==> src/rtl/camera_frame_writer.sv <==
// camera_frame_writer: samples the OV7670 parallel bus (RGB565, two bytes per
// pixel) in the system clock domain, packs each pixel to RGB332 and writes it
// into the frame buffer at y*WIDTH+x. Reports frame completion and geometry errors.
module camera_frame_writer #(
  parameter int WIDTH  = 176,
  parameter int HEIGHT = 144,
  parameter int ADDR_W = 15
) (
  input  logic              CLK,
  input  logic              RESET,
  input  logic              CAM_PCLK,
  input  logic              CAM_HREF,
  input  logic              CAM_VSYNC,
  input  logic [7:0]        CAM_DATA,
  output logic              W_EN,
  output logic [ADDR_W-1:0] W_ADDR,
  output logic [7:0]        W_DATA,
  output logic              FRAME_DONE,
  output logic              FRAME_ERR
);

  localparam int XW = $clog2(WIDTH + 1);
  localparam int YW = $clog2(HEIGHT + 1);
  localparam logic [XW-1:0] LP_XMAX = XW'(WIDTH);
  localparam logic [YW-1:0] LP_YMAX = YW'(HEIGHT);

  typedef enum logic {
    ST_WAIT_FRAME,
    ST_ACTIVE
  } state_t;

  // synchronisers
  logic       r_pclk_s1, r_pclk_s2, r_pclk_s3;
  logic       r_href_s1, r_href_s2, r_href_s3;
  logic       r_vsync_s1, r_vsync_s2, r_vsync_s3;
  logic [7:0] r_data_s1, r_data_s2;

  // capture state
  state_t              r_state, w_state;
  logic [XW-1:0]       r_x, w_x;
  logic [YW-1:0]       r_y, w_y;
  logic                r_phase, w_phase;
  logic [5:0]          r_hi, w_hi;        // only the RGB565 bits that survive packing
  logic                r_line_err, w_line_err;
  logic                r_wen, w_wen;
  logic [ADDR_W-1:0]   r_addr, w_addr;
  logic [7:0]          r_wdata, w_wdata;
  logic                r_done, w_done;
  logic                r_err, w_err;

  logic                w_pclk_rise;
  logic                w_href_fall;
  logic                w_vsync_fall;
  logic                w_vsync_rise;
  logic [ADDR_W-1:0]   w_pix_addr;

  assign w_pclk_rise  =  r_pclk_s2  & ~r_pclk_s3;
  assign w_href_fall  = ~r_href_s2  &  r_href_s3;
  assign w_vsync_fall = ~r_vsync_s2 &  r_vsync_s3;
  assign w_vsync_rise =  r_vsync_s2 & ~r_vsync_s3;
  assign w_pix_addr   = ADDR_W'(r_y) * ADDR_W'(WIDTH) + ADDR_W'(r_x);

  // Bring the asynchronous camera signals into the CLK domain, keep a third PCLK/HREF/VSYNC stage for edges
  always_ff @(posedge CLK) begin
    if (RESET) begin
      r_pclk_s1  <= 1'b0; r_pclk_s2  <= 1'b0; r_pclk_s3  <= 1'b0;
      r_href_s1  <= 1'b0; r_href_s2  <= 1'b0; r_href_s3  <= 1'b0;
      r_vsync_s1 <= 1'b0; r_vsync_s2 <= 1'b0; r_vsync_s3 <= 1'b0;
      r_data_s1  <= '0;   r_data_s2  <= '0;
    end else begin
      r_pclk_s1  <= CAM_PCLK;   r_pclk_s2  <= r_pclk_s1;  r_pclk_s3  <= r_pclk_s2;
      r_href_s1  <= CAM_HREF;   r_href_s2  <= r_href_s1;  r_href_s3  <= r_href_s2;
      r_vsync_s1 <= CAM_VSYNC;  r_vsync_s2 <= r_vsync_s1; r_vsync_s3 <= r_vsync_s2;
      r_data_s1  <= CAM_DATA;   r_data_s2  <= r_data_s1;
    end
  end

  // State and capture registers
  always_ff @(posedge CLK) begin
    if (RESET) begin
      r_state    <= ST_WAIT_FRAME;
      r_x        <= '0;
      r_y        <= '0;
      r_phase    <= 1'b0;
      r_hi       <= '0;
      r_line_err <= 1'b0;
      r_wen      <= 1'b0;
      r_addr     <= '0;
      r_wdata    <= '0;
      r_done     <= 1'b0;
      r_err      <= 1'b0;
    end else begin
      r_state    <= w_state;
      r_x        <= w_x;
      r_y        <= w_y;
      r_phase    <= w_phase;
      r_hi       <= w_hi;
      r_line_err <= w_line_err;
      r_wen      <= w_wen;
      r_addr     <= w_addr;
      r_wdata    <= w_wdata;
      r_done     <= w_done;
      r_err      <= w_err;
    end
  end

  // Next-state: events in one cycle are applied in order PCLK rise, HREF fall, VSYNC rise,
  // each stage reading the values updated by the previous one
  always_comb begin
    w_state    = r_state;
    w_x        = r_x;
    w_y        = r_y;
    w_phase    = r_phase;
    w_hi       = r_hi;
    w_line_err = r_line_err;
    w_wen      = 1'b0;
    w_addr     = r_addr;
    w_wdata    = r_wdata;
    w_done     = 1'b0;
    w_err      = r_err;

    case (r_state)
      ST_WAIT_FRAME: begin
        if (w_vsync_fall) begin
          w_state    = ST_ACTIVE;
          w_x        = '0;
          w_y        = '0;
          w_phase    = 1'b0;
          w_line_err = 1'b0;
        end
      end

      ST_ACTIVE: begin
        if (w_pclk_rise && r_href_s2) begin
          if (!r_phase) begin
            w_hi    = {r_data_s2[7:5], r_data_s2[2:0]};
            w_phase = 1'b1;
          end else begin
            w_phase = 1'b0;
            if ((r_x < LP_XMAX) && (r_y < LP_YMAX)) begin
              w_wen   = 1'b1;
              w_addr  = w_pix_addr;
              w_wdata = {r_hi, r_data_s2[4:3]};
              w_x     = r_x + XW'(1);
            end else begin
              w_line_err = 1'b1;
            end
          end
        end

        if (w_href_fall) begin
          if (w_x != '0) begin
            if (w_y < LP_YMAX) begin
              w_y = w_y + YW'(1);
            end
            if (w_x < LP_XMAX) begin
              w_line_err = 1'b1;
            end
          end
          if (w_phase) begin
            w_line_err = 1'b1;
          end
          w_x     = '0;
          w_phase = 1'b0;
        end

        if (w_vsync_rise) begin
          w_done  = 1'b1;
          w_err   = w_line_err | (w_y != LP_YMAX);
          w_state = ST_WAIT_FRAME;
        end
      end

      default: w_state = ST_WAIT_FRAME;
    endcase
  end

  assign W_EN       = r_wen;
  assign W_ADDR     = r_addr;
  assign W_DATA     = r_wdata;
  assign FRAME_DONE = r_done;
  assign FRAME_ERR  = r_err;

endmodule

==> config.mk <==
export PLATFORM = ihp-sg13g2
export DESIGN_NAME = camera_frame_writer
export DESIGN_NICKNAME = d
export VERILOG_FILES = /design/src/rtl/camera_frame_writer.sv
export SDC_FILE = /design/constraint.sdc
export NUM_CORES = 1
export LEC_CHECK = 0
export ABC_CLOCK_PERIOD_IN_PS = 1800
export BUFFER_PORTS_ARGS = -buffer_cell sg13g2_buf_2
export CELL_PAD_IN_SITES_DETAIL_PLACEMENT = 1
export CELL_PAD_IN_SITES_GLOBAL_PLACEMENT = 1
export CORE_MARGIN = 20
export CORE_UTILIZATION = 39
export CTS_BUF_LIST = sg13g2_buf_8 sg13g2_buf_16
export DETAILED_ROUTE_END_ITERATION = 8
export PLACE_DENSITY_LB_ADDON = 0.1
export SLEW_MARGIN = 5
export SYNTH_ARGS = -nofsm -noshare
export SYNTH_HDL_FRONTEND = slang
export SYNTH_SLANG_ARGS = --single-unit
==> constraint.sdc <==
create_clock -name CLK -period 1.8 [get_ports CLK]
set_input_delay 0.18 -clock CLK [delete_from_list [all_inputs] [get_ports CLK]]
set_output_delay 0.18 -clock CLK [all_outputs]
set_load 0.05 [all_outputs]
==> impl_metrics.ini, run 1 <==
[status]
status = finished with violations
violations = max-fanout violations

[clock_tree]
clock-sinks = 76
cts_root_buffer = buf_8
htreeDepth = 4
clk_latency_ps = 290
cts_tree = done
cts.clk_slew.worst_paths_ps = 30
clk_path_buf_depth = 2
cts_buffers = 17

[timing]
fmax_mhz = 579
setup_viol = 0
maxSlewViolCount = 0
period_minus_slack_ps = 1730
fin_crit_sh = 0.960
timing.final.ws_setup_ps = 71.4
relSlewSlack = 0.836
report.final.hold_viol_count = 0
finalClockSkew_ps = 4.06
holdWs_ps = 41.5
drv_fanout = 1
rsz0062_at_grt = true
tightestPinTransition_ps = 412

[logic_synthesis]
synth_compound_area_frac = 0.142
ys_ff_latch = 76
synthCells = 520
ys.flop_type = dfrbpq_1
yosysSeqAreaShare = 0.457
syn_area_per_cell_sq_um = 15.7
synthMuxAreaShare = 0.0201
yosys_warnings = 1
synthXorXnorAreaFrac = 0.0553
yosys.area_share.simple = 0.251
synth_comb_area_leader = simple AND/OR/NAND/NOR gates
synth.area.top_cells = dfrbpq_1 46%, nand2_1 5.1%, a21oi_1 4.8%, o21ai_1 4.7%, nor2b_1 4.0%
synth_area_sq_um = 8140
synth_cell_types = 35
yosysTopAreaCellShare = 0.457
yosys.area.top_type = dfrbpq_1

[cells_and_area]
utilization = 0.496
fin_nets = 703
drive_gt1_frac = 0.137
syn2layout_area_growth_pct = 22.8
diodes = 0

[global_route]
gr-total-overflow = 0
track_usage = 0.0659
use_metal2 = 0.168
metal4_usage = 0
grt_pass1_vias = 4126
grt_max_degree = 17
grt_busiest_layer = Metal2
grt_pass1_wl_mm = 26.2
grt_util_metal3 = 0.103
antenna_found_initial = 0

[routing]
firstDrtPassIters = 4
ant_nets = 0
drt-initial-drc-count = 181
wl_per_cell_um = 23.8
dr_total_vias = 3850
drc = 0
viasPerCell = 5.56
wirelength_mm = 16.4

[critical_path]
start_kind = flop
r2r_start = r_y[6]
crit_fanout = 7
criticalPathCategory = reg -> reg
arrival_ps = 1900
rr_worst_depth = 11
r2r-end = r_y[2]
end_kind = flop
worstPathRequired_ps = 1970
reg2reg_slack_ps = 70

[placement]
place_ws_ps = 6.99
gp_congestion = 0.471
dp_hpwl_mm = 12.5
numPortBuffers = 38

[floorplan]
start_util = 0.404
die_area_sq_um = 34000
rows = 37
core_area_sq_um = 20100
pin_count = 39
nWellTaps = 0
fp.dieH_um = 184
fp.dieW_um = 184

[pwr]
ir_drop_uv = 11400
power.density_nw_per_um2 = 432
power.static_leakage_nw = 618

[hold_path]
hp-class = in -> reg
worstHoldPathCells = 2
hold_path_end = r_data_s1[3]
worstHoldStart = CAM_DATA[3]

[flow_run]
maxCapViolations = 0
-- worst max-delay path, cell delays in order (launching register included) --
cell,delay [ps]
dfrbpq_2,220
or3_1,200
a22oi_1,120
buf_2,140
and3_1,160
o21ai_1,90
nor3_2,190
nor4_2,90
buf_2,100
and2_1,90
o21ai_1,90
a21o_1,120
-- power by group --
group | switching [W] | total (W) | internal (W)
combinational | 0.0000513 | 0.0000781 | 0.0000267
sequential | 0.00000457 | 0.00232 | 0.00231
clock | 0.000589 | 0.00192 | 0.00133
total | 0.000645 | 0.00432 | 0.00367
-- worst max path at each step --
stage           start          to  slack [ps]  depth (start not counted)
2_1_floorplan  r_y[4]      r_y[2]         220                         11
3_3_place_gp   r_y[7]  W_ADDR[13]           8                         10
3_5_place_dp   r_y[7]  W_ADDR[13]           7                         10
4_1_cts        r_y[5]  W_ADDR[13]           5                         11
5_1_grt        r_y[5]  W_ADDR[13]         -50                         10
6_report       r_y[6]      r_y[2]          70                         11
-- repair_timing --
| action | in CTS | in global routing |
|---|---|---|
| pin swaps | 0 | 21 |
| endpoints found under the hold margin | 0 | 0 |
| setup buffers | 0 | 10 |
| hold buffers | 0 | 0 |
| setup endpoints to repair | 1 | 19 |
| resized for setup | 2 | 17 |
-- cells in the final DEF (no fill, tap or decap), drive strengths merged --
cell | synthesis | final
buf | 47 | 140
a21o | 13 | 13
xnor2 | 20 | 20
nand2b | 18 | 18
a22oi | 12 | 12
a221oi | 5 | 5
o21ai | 42 | 42
nor2b | 37 | 37
nor4 | 5 | 5
dfrbpq | 76 | 76
nand2 | 57 | 57
nor3 | 19 | 19
inv | 14 | 18
and2 | 12 | 12
and4 | 1 | 1
or3 | 4 | 4
or2 | 3 | 3
tiehi | 1 | 76
nor2 | 31 | 31
a21oi | 44 | 44
xor2 | 11 | 11
mux2 | 9 | 9
nand3b | 8 | 8
and3 | 5 | 5
nand4 | 2 | 2
nand3 | 24 | 24
-- layer usage --
| metal | routed length [um] | share of wire | vias to the layer above |
|---|---|---|---|
| Metal1 | - | - | 2080 |
| Metal2 | 9210 | 0.56 | 1729 |
| Metal3 | 7000 | 0.43 | 41 |
| Metal4 | 229 | 0.014 | 0 |
| Metal5 | 0 | 0 | - |
-- layout make-up --
class                      instances  area [sq um]
fill                            1417         10100
multi-input combinational        382          3820
sequential                        76          3730
timing repair buffer             123          1050
clock buffer                      17           749
tie                               76           552
inverter                          14          78.0
clock inverter                     4          21.8
-- stage by stage --
step	TNS [ps]	cells	area [sq um]	power [W]
global route	-120	692	10000	0.00444
global placement	0	661	9100	0.00241
detailed placement	0	661	9100	0.00241
floorplan	0	595	8690	0.00239
finish	0	692	10000	0.00432
CTS	0	682	9870	0.00436
-- Yosys cell counts, types with 9 or more instances --
master and count:
dfrbpq_1 76, nand2_1 57, a21oi_1 43, o21ai_1 42, nor2b_1 36, nor2_1 31, buf_1 25, nand3_1 24
xnor2_1 20, nand2b_1 18, nor3_1 14, a21o_1 13, inv_1 13, a22oi_1 12, and2_1 12, xor2_1 11
buf_2 9, mux2_1 9
-- registers in the layout, indices dropped and copies added, names as in the netlist --
signal and cells:
FRAME_DONE 1, FRAME_ERR 1, W_ADDR 15, W_DATA 8, W_EN 1, r_data_s1 8
r_data_s2 8, r_hi 6, r_href_s1 1, r_href_s2 1, r_href_s3 1, r_line_err 1
r_pclk_s1 1, r_pclk_s2 1, r_pclk_s3 1, r_phase 1, r_state 1, r_vsync_s1 1
r_vsync_s2 1, r_vsync_s3 1, r_x 8, r_y 8
-- cell families (layout without fill, tap and decap cells) --
logic type / Yosys count / count (layout)
other: 1 / 76
buffers and inverters: 61 / 158
DFF: 76 / 76
and+or+nand+nor: 226 / 226
xor gates and xnor gates: 31 / 31
muxes: 9 / 9
AOI/OAI and AO/OA: 116 / 116
(Power assumes the default switching activity.)
==> run 2: changes to the inputs <==
--- a/config.mk
+++ b/config.mk
@@ -14,6 +14,7 @@
 export CTS_BUF_LIST = sg13g2_buf_8 sg13g2_buf_16
 export DETAILED_ROUTE_END_ITERATION = 8
 export PLACE_DENSITY_LB_ADDON = 0.1
+export RECOVER_POWER = 50
 export SLEW_MARGIN = 5
 export SYNTH_ARGS = -nofsm -noshare
 export SYNTH_HDL_FRONTEND = slang
==> run 2 against run 1 <==
  * Worst setup slack about the same
  * Sequential power about the same
  * The run still ends with max-fanout violations unresolved
  * Via count decreased by 0.44%
  * Register-to-register slack about the same
  * Count of clock-buffer cells in the layout unchanged
  * First-iteration DRC count decreased by 2.2%
  * Sequential share of layout area increased by 0.16 points
  * Combinational power about the same
  * Clock skew about the same
  * Routed wire length decreased by 0.49%
  * Hold slack about the same
  * Design area decreased by 0.44%
==> impl_metrics.ini, run 2 (synthesized netlist as in run 1, its figures left out) <==
[cells_and_area]
layout_commonest_cell = buf_1
design_area_sq_um = 9960
final_cell_mix = 89 x buf_1, 76 x tiehi, 70 x dfrbpq_1, 57 x nand2_1, 43 x a21oi_1
drive_gt1_frac = 0.103
seqCellArea_sq_um = 3730
largest_reg_flops = 15
diodes = 0
syn2layout_area_growth_pct = 22.3
fin_nets = 703
fillers = 1423
multi_input_area_sq_um = 3820
utilization = 0.494

[routing]
wirelength_mm = 16.4
wl_per_cell_um = 23.6
drt-initial-drc-count = 177
viasPerCell = 5.54
ant_nets = 0
drc = 0
dr_total_vias = 3833
firstDrtPassIters = 4

[critical_path]
end_kind = flop
start_kind = flop
worstPathRequired_ps = 1970
crit_fanout = 7
criticalPathCategory = reg -> reg
arrival_ps = 1900

[global_route]
grt_pass1_wl_mm = 26.2
track_usage = 0.0659
antenna_found_initial = 0
grt_pass1_vias = 4126
gr-total-overflow = 0
grt_max_degree = 17

[floorplan]
start_util = 0.404
pin_count = 39
core_area_sq_um = 20100
rows = 37
fp.dieH_um = 184
fp.dieW_um = 184
die_area_sq_um = 34000
nWellTaps = 0

[status]
status = finished with violations
violations = max-fanout violations

[pwr]
ir_drop_uv = 14600
power.static_leakage_nw = 618
power.density_nw_per_um2 = 434

[timing]
period_minus_slack_ps = 1730
rsz0062_at_grt = true
maxSlewViolCount = 0
fmax_mhz = 578
finalClockSkew_ps = 4.04
timing.final.ws_setup_ps = 71.3
report.final.hold_viol_count = 0
drv_fanout = 1
tightestPinTransition_ps = 413
relSlewSlack = 0.835
setup_viol = 0
fin_crit_sh = 0.960

[placement]
dp_hpwl_mm = 12.5
dpl-instance-area_sq_um = 9100
gp_congestion = 0.471
place_ws_ps = 6.99
numPortBuffers = 38

[clock_tree]
htreeDepth = 4
cts_tree = done
cts_buffers = 17
clk_latency_ps = 290
cts_root_buffer = buf_8
clock-sinks = 76
clk_path_buf_depth = 2
cts.clk_slew.worst_paths_ps = 30

[flow_run]
maxCapViolations = 0

[hold_path]
hp-class = in -> reg
[run 2: changes by cell type in the layout (fill, tap and decap cells not counted)]
cell	before	now
buf_1	65	89
buf_2	54	30
[run 2: worst paths after layout]
kind	start	to	slack, ps	cells past startpoint
setup / recovery	r_y[6]	r_y[2]	70	11
hold / removal	CAM_DATA[3]	r_data_s1[3]	40	2
setup reg to reg	r_y[6]	r_y[2]	70	11
hold reg to reg	r_data_s1[6]	r_data_s2[6]	260	1
[run 2: through the flow]
| stage | power (W) | hold slack (ps) | cells | setup TNS [ps] |
|---|---|---|---|---|
| floorplan | 0.00239 | 246 | 595 | 0 |
| global placement | 0.00241 | 249 | 661 | 0 |
| detailed placement | 0.00241 | 253 | 661 | 0 |
| CTS | 0.00436 | 22.3 | 682 | 0 |
| global route | 0.00444 | 19.7 | 692 | -120 |
| finish | 0.00432 | 42.0 | 692 | 0 |
[run 2: worst max-delay path: stages (launching register included)]
cell	delay, ps
dfrbpq_2	220
or3_1	200
a22oi_1	120
buf_2	140
and3_1	160
o21ai_1	90
nor3_2	190
nor4_2	90
buf_2	100
and2_1	90
o21ai_1	90
a21o_1	120
[run 2: power breakdown]
group / switching [W] / internal [W]
logic: 0.0000513 / 0.0000264
registers: 0.00000460 / 0.00231
clock network: 0.000590 / 0.00133
[run 2: timing repair]
| item | 4_1_cts | 5_1_grt |
|---|---|---|
| endpoints found under the setup margin | 1 | 19 |
| pin swaps | 0 | 21 |
| gates resized for setup | 2 | 17 |
| hold buffers | 0 | 0 |
| setup buffers | 0 | 10 |
[run 2: cell type report]
| type | count | area share |
|---|---|---|
| repair buffers | 123 | 0.101 |
| flip-flops and latches | 76 | 0.375 |
| clock inverters | 4 | 0.00219 |
| clock buffers | 17 | 0.0753 |
| tie cells | 76 | 0.0554 |
| inverters | 14 | 0.00784 |
| multi-input cells | 382 | 0.383 |
[run 2: layer usage]
metal / vias to the layer above / wire (um) / track usage
Metal1: 2081 / - / -
Metal4: 0 / 212 / 0
Metal3: 41 / 6940 / 0.103
Metal5: - / 0 / 0
Metal2: 1711 / 9210 / 0.168
==> run 3: changes to the inputs <==
--- a/config.mk
+++ b/config.mk
@@ -11,7 +11,7 @@
 export CELL_PAD_IN_SITES_GLOBAL_PLACEMENT = 1
 export CORE_MARGIN = 20
 export CORE_UTILIZATION = 39
-export CTS_BUF_LIST = sg13g2_buf_8 sg13g2_buf_16
+export CTS_BUF_LIST = sg13g2_buf_16
 export DETAILED_ROUTE_END_ITERATION = 8
 export PLACE_DENSITY_LB_ADDON = 0.1
 export RECOVER_POWER = 50
==> run 3 against run 2 <==
  * The run still ends with max-fanout violations unresolved
  * Global-route usage about the same
  * Routed wire length about the same
  * Sequential cell count unchanged
  * Critical path type unchanged
  * Largest power group unchanged
  * Highest routed layer unchanged
==> impl_metrics.ini, run 3 (synthesized netlist as in run 1, its figures left out) <==
[status]
status = finished with violations
violations = max-fanout violations

[timing]
period_minus_slack_ps = 1720
finalClockSkew_ps = 4.62
relSlewSlack = 0.835
report.final.hold_viol_count = 0
fin_crit_sh = 0.955
tightestPinTransition_ps = 414
drv_fanout = 1
fmax_mhz = 582
setup_viol = 0
maxSlewViolCount = 0
rsz0062_at_grt = true
fin_tns_setup_ps = 0

[routing]
drc = 0
ant_nets = 0
firstDrtPassIters = 4
wl_per_cell_um = 23.7
drt-initial-drc-count = 200
dr_total_vias = 3846
wirelength_mm = 16.4
viasPerCell = 5.56

[cells_and_area]
fin_nets = 703
multi_input_area_sq_um = 3820
diodes = 0
drive_gt1_frac = 0.0983
syn2layout_area_growth_pct = 22.3
fillers = 1424
largest_reg_flops = 15
final_cells = 692
layout_commonest_cell = buf_1
seqCellArea_sq_um = 3730
final_cell_mix = 92 x buf_1, 76 x tiehi, 70 x dfrbpq_1, 57 x nand2_1, 43 x a21oi_1
utilization = 0.495
design_area_sq_um = 9960

[critical_path]
rr_worst_depth = 11
end_kind = flop
r2r_start = r_y[2]
crit_fanout = 8
reg2reg_slack_ps = 80
start_kind = flop
r2r-end = W_ADDR[13]
crit_start = r_y[2]
arrival_ps = 1800
worstPathRequired_ps = 1880
criticalPathCategory = reg -> reg
critPathCapture = W_ADDR[13]

[global_route]
track_usage = 0.0659
grt_pass1_wl_mm = 26.2
grt_pass1_vias = 4127
gr-total-overflow = 0
antenna_found_initial = 0
grt_max_degree = 17

[floorplan]
core_area_sq_um = 20100
nWellTaps = 0
fp.dieH_um = 184
rows = 37
die_area_sq_um = 34000
pin_count = 39
start_util = 0.404
fp.dieW_um = 184

[hold_path]
hp-class = in -> reg

[placement]
dpl.cell_count = 661
dp_hpwl_mm = 12.5
numPortBuffers = 38
gp_congestion = 0.471
dpl-instance-area_sq_um = 9100

[pwr]
ir_drop_uv = 14600
power_w = 0.00436
p_comb_frac = 0.018
power.density_nw_per_um2 = 437
net-switching-power_w = 0.000647
pwr-share-clk = 0.450
switching_share = 0.148
p_int_w = 0.00371
power.static_leakage_nw = 617
sequentialPowerShare = 0.532

[clock_tree]
cts_root_buffer = buf_16
clock-sinks = 76
htreeDepth = 4
cts_buffers = 17
clk_latency_ps = 210
clk_path_buf_depth = 2
cts.clk_slew.worst_paths_ps = 20
cts_tree = done

[flow_run]
maxCapViolations = 0
[run 3: what timing repair did]
item / 4_1_cts / 5_1_grt
hold buffers: 0 / 0
setup buffers: 0 / 10
pin swaps: 0 / 20
resized for setup: 2 / 16
endpoints found under the setup margin: 1 / 19
[run 3: how the worst min path moves through the flow]
stage / cells after the start / from / endpoint / slack (ps)
4_1_cts: 2 / CAM_DATA[3] / r_data_s1[3] / 100
6_report: 2 / CAM_DATA[3] / r_data_s1[3] / 120
5_1_grt: 2 / CAM_DATA[3] / r_data_s1[3] / 100
2_1_floorplan: 1 / r_data_s1[0] / r_data_s2[0] / 250
3_5_place_dp: 1 / r_data_s1[0] / r_data_s2[0] / 250
3_3_place_gp: 1 / r_data_s1[6] / r_data_s2[6] / 250
[run 3: routing by layer]
layer / up-vias / GRT usage / wire length, um
Metal2: 1721 / 0.168 / 9220
Metal1: 2084 / - / -
Metal4: 0 / 0 / 238
Metal3: 41 / 0.103 / 6920
Metal5: - / 0 / 0
[run 3: stage by stage]
stage               hold slack, ps  setup slack, ps
floorplan                      246              221
global placement               249             8.33
detailed placement             253             6.99
CTS                           99.1             5.41
global route                   100            -51.9
finish                         121             81.9
[run 3: power groups by stage]
stage | combinational, W | clock (W) | sequential (W)
global route | 0.0000901 | 0.00206 | 0.00232
detailed placement | 0.0000765 | 0 | 0.00234
finish | 0.0000780 | 0.00196 | 0.00232
global placement | 0.0000756 | 0 | 0.00234
CTS | 0.0000766 | 0.00200 | 0.00232
floorplan | 0.0000537 | 0 | 0.00233
[run 3: critical path, stage by stage (launching register included)]
cell and delay, ps:
dfrbpq_2 230, buf_4 140, xor2_1 130, a22oi_1 90
or2_1 150, a21o_1 130, a22oi_1 120, buf_2 120
xor2_1 90, nor3_2 160, xor2_1 150, o21ai_1 70
[run 3: area by class of cell]
class / instances / share of cell area
multi-input cells: 382 / 0.383
repair buffers: 123 / 0.0993
inverters: 14 / 0.00783
clock buffers: 17 / 0.0774
flip-flops and latches: 76 / 0.375
tie cells: 76 / 0.0554
clock inverters: 4 / 0.00219
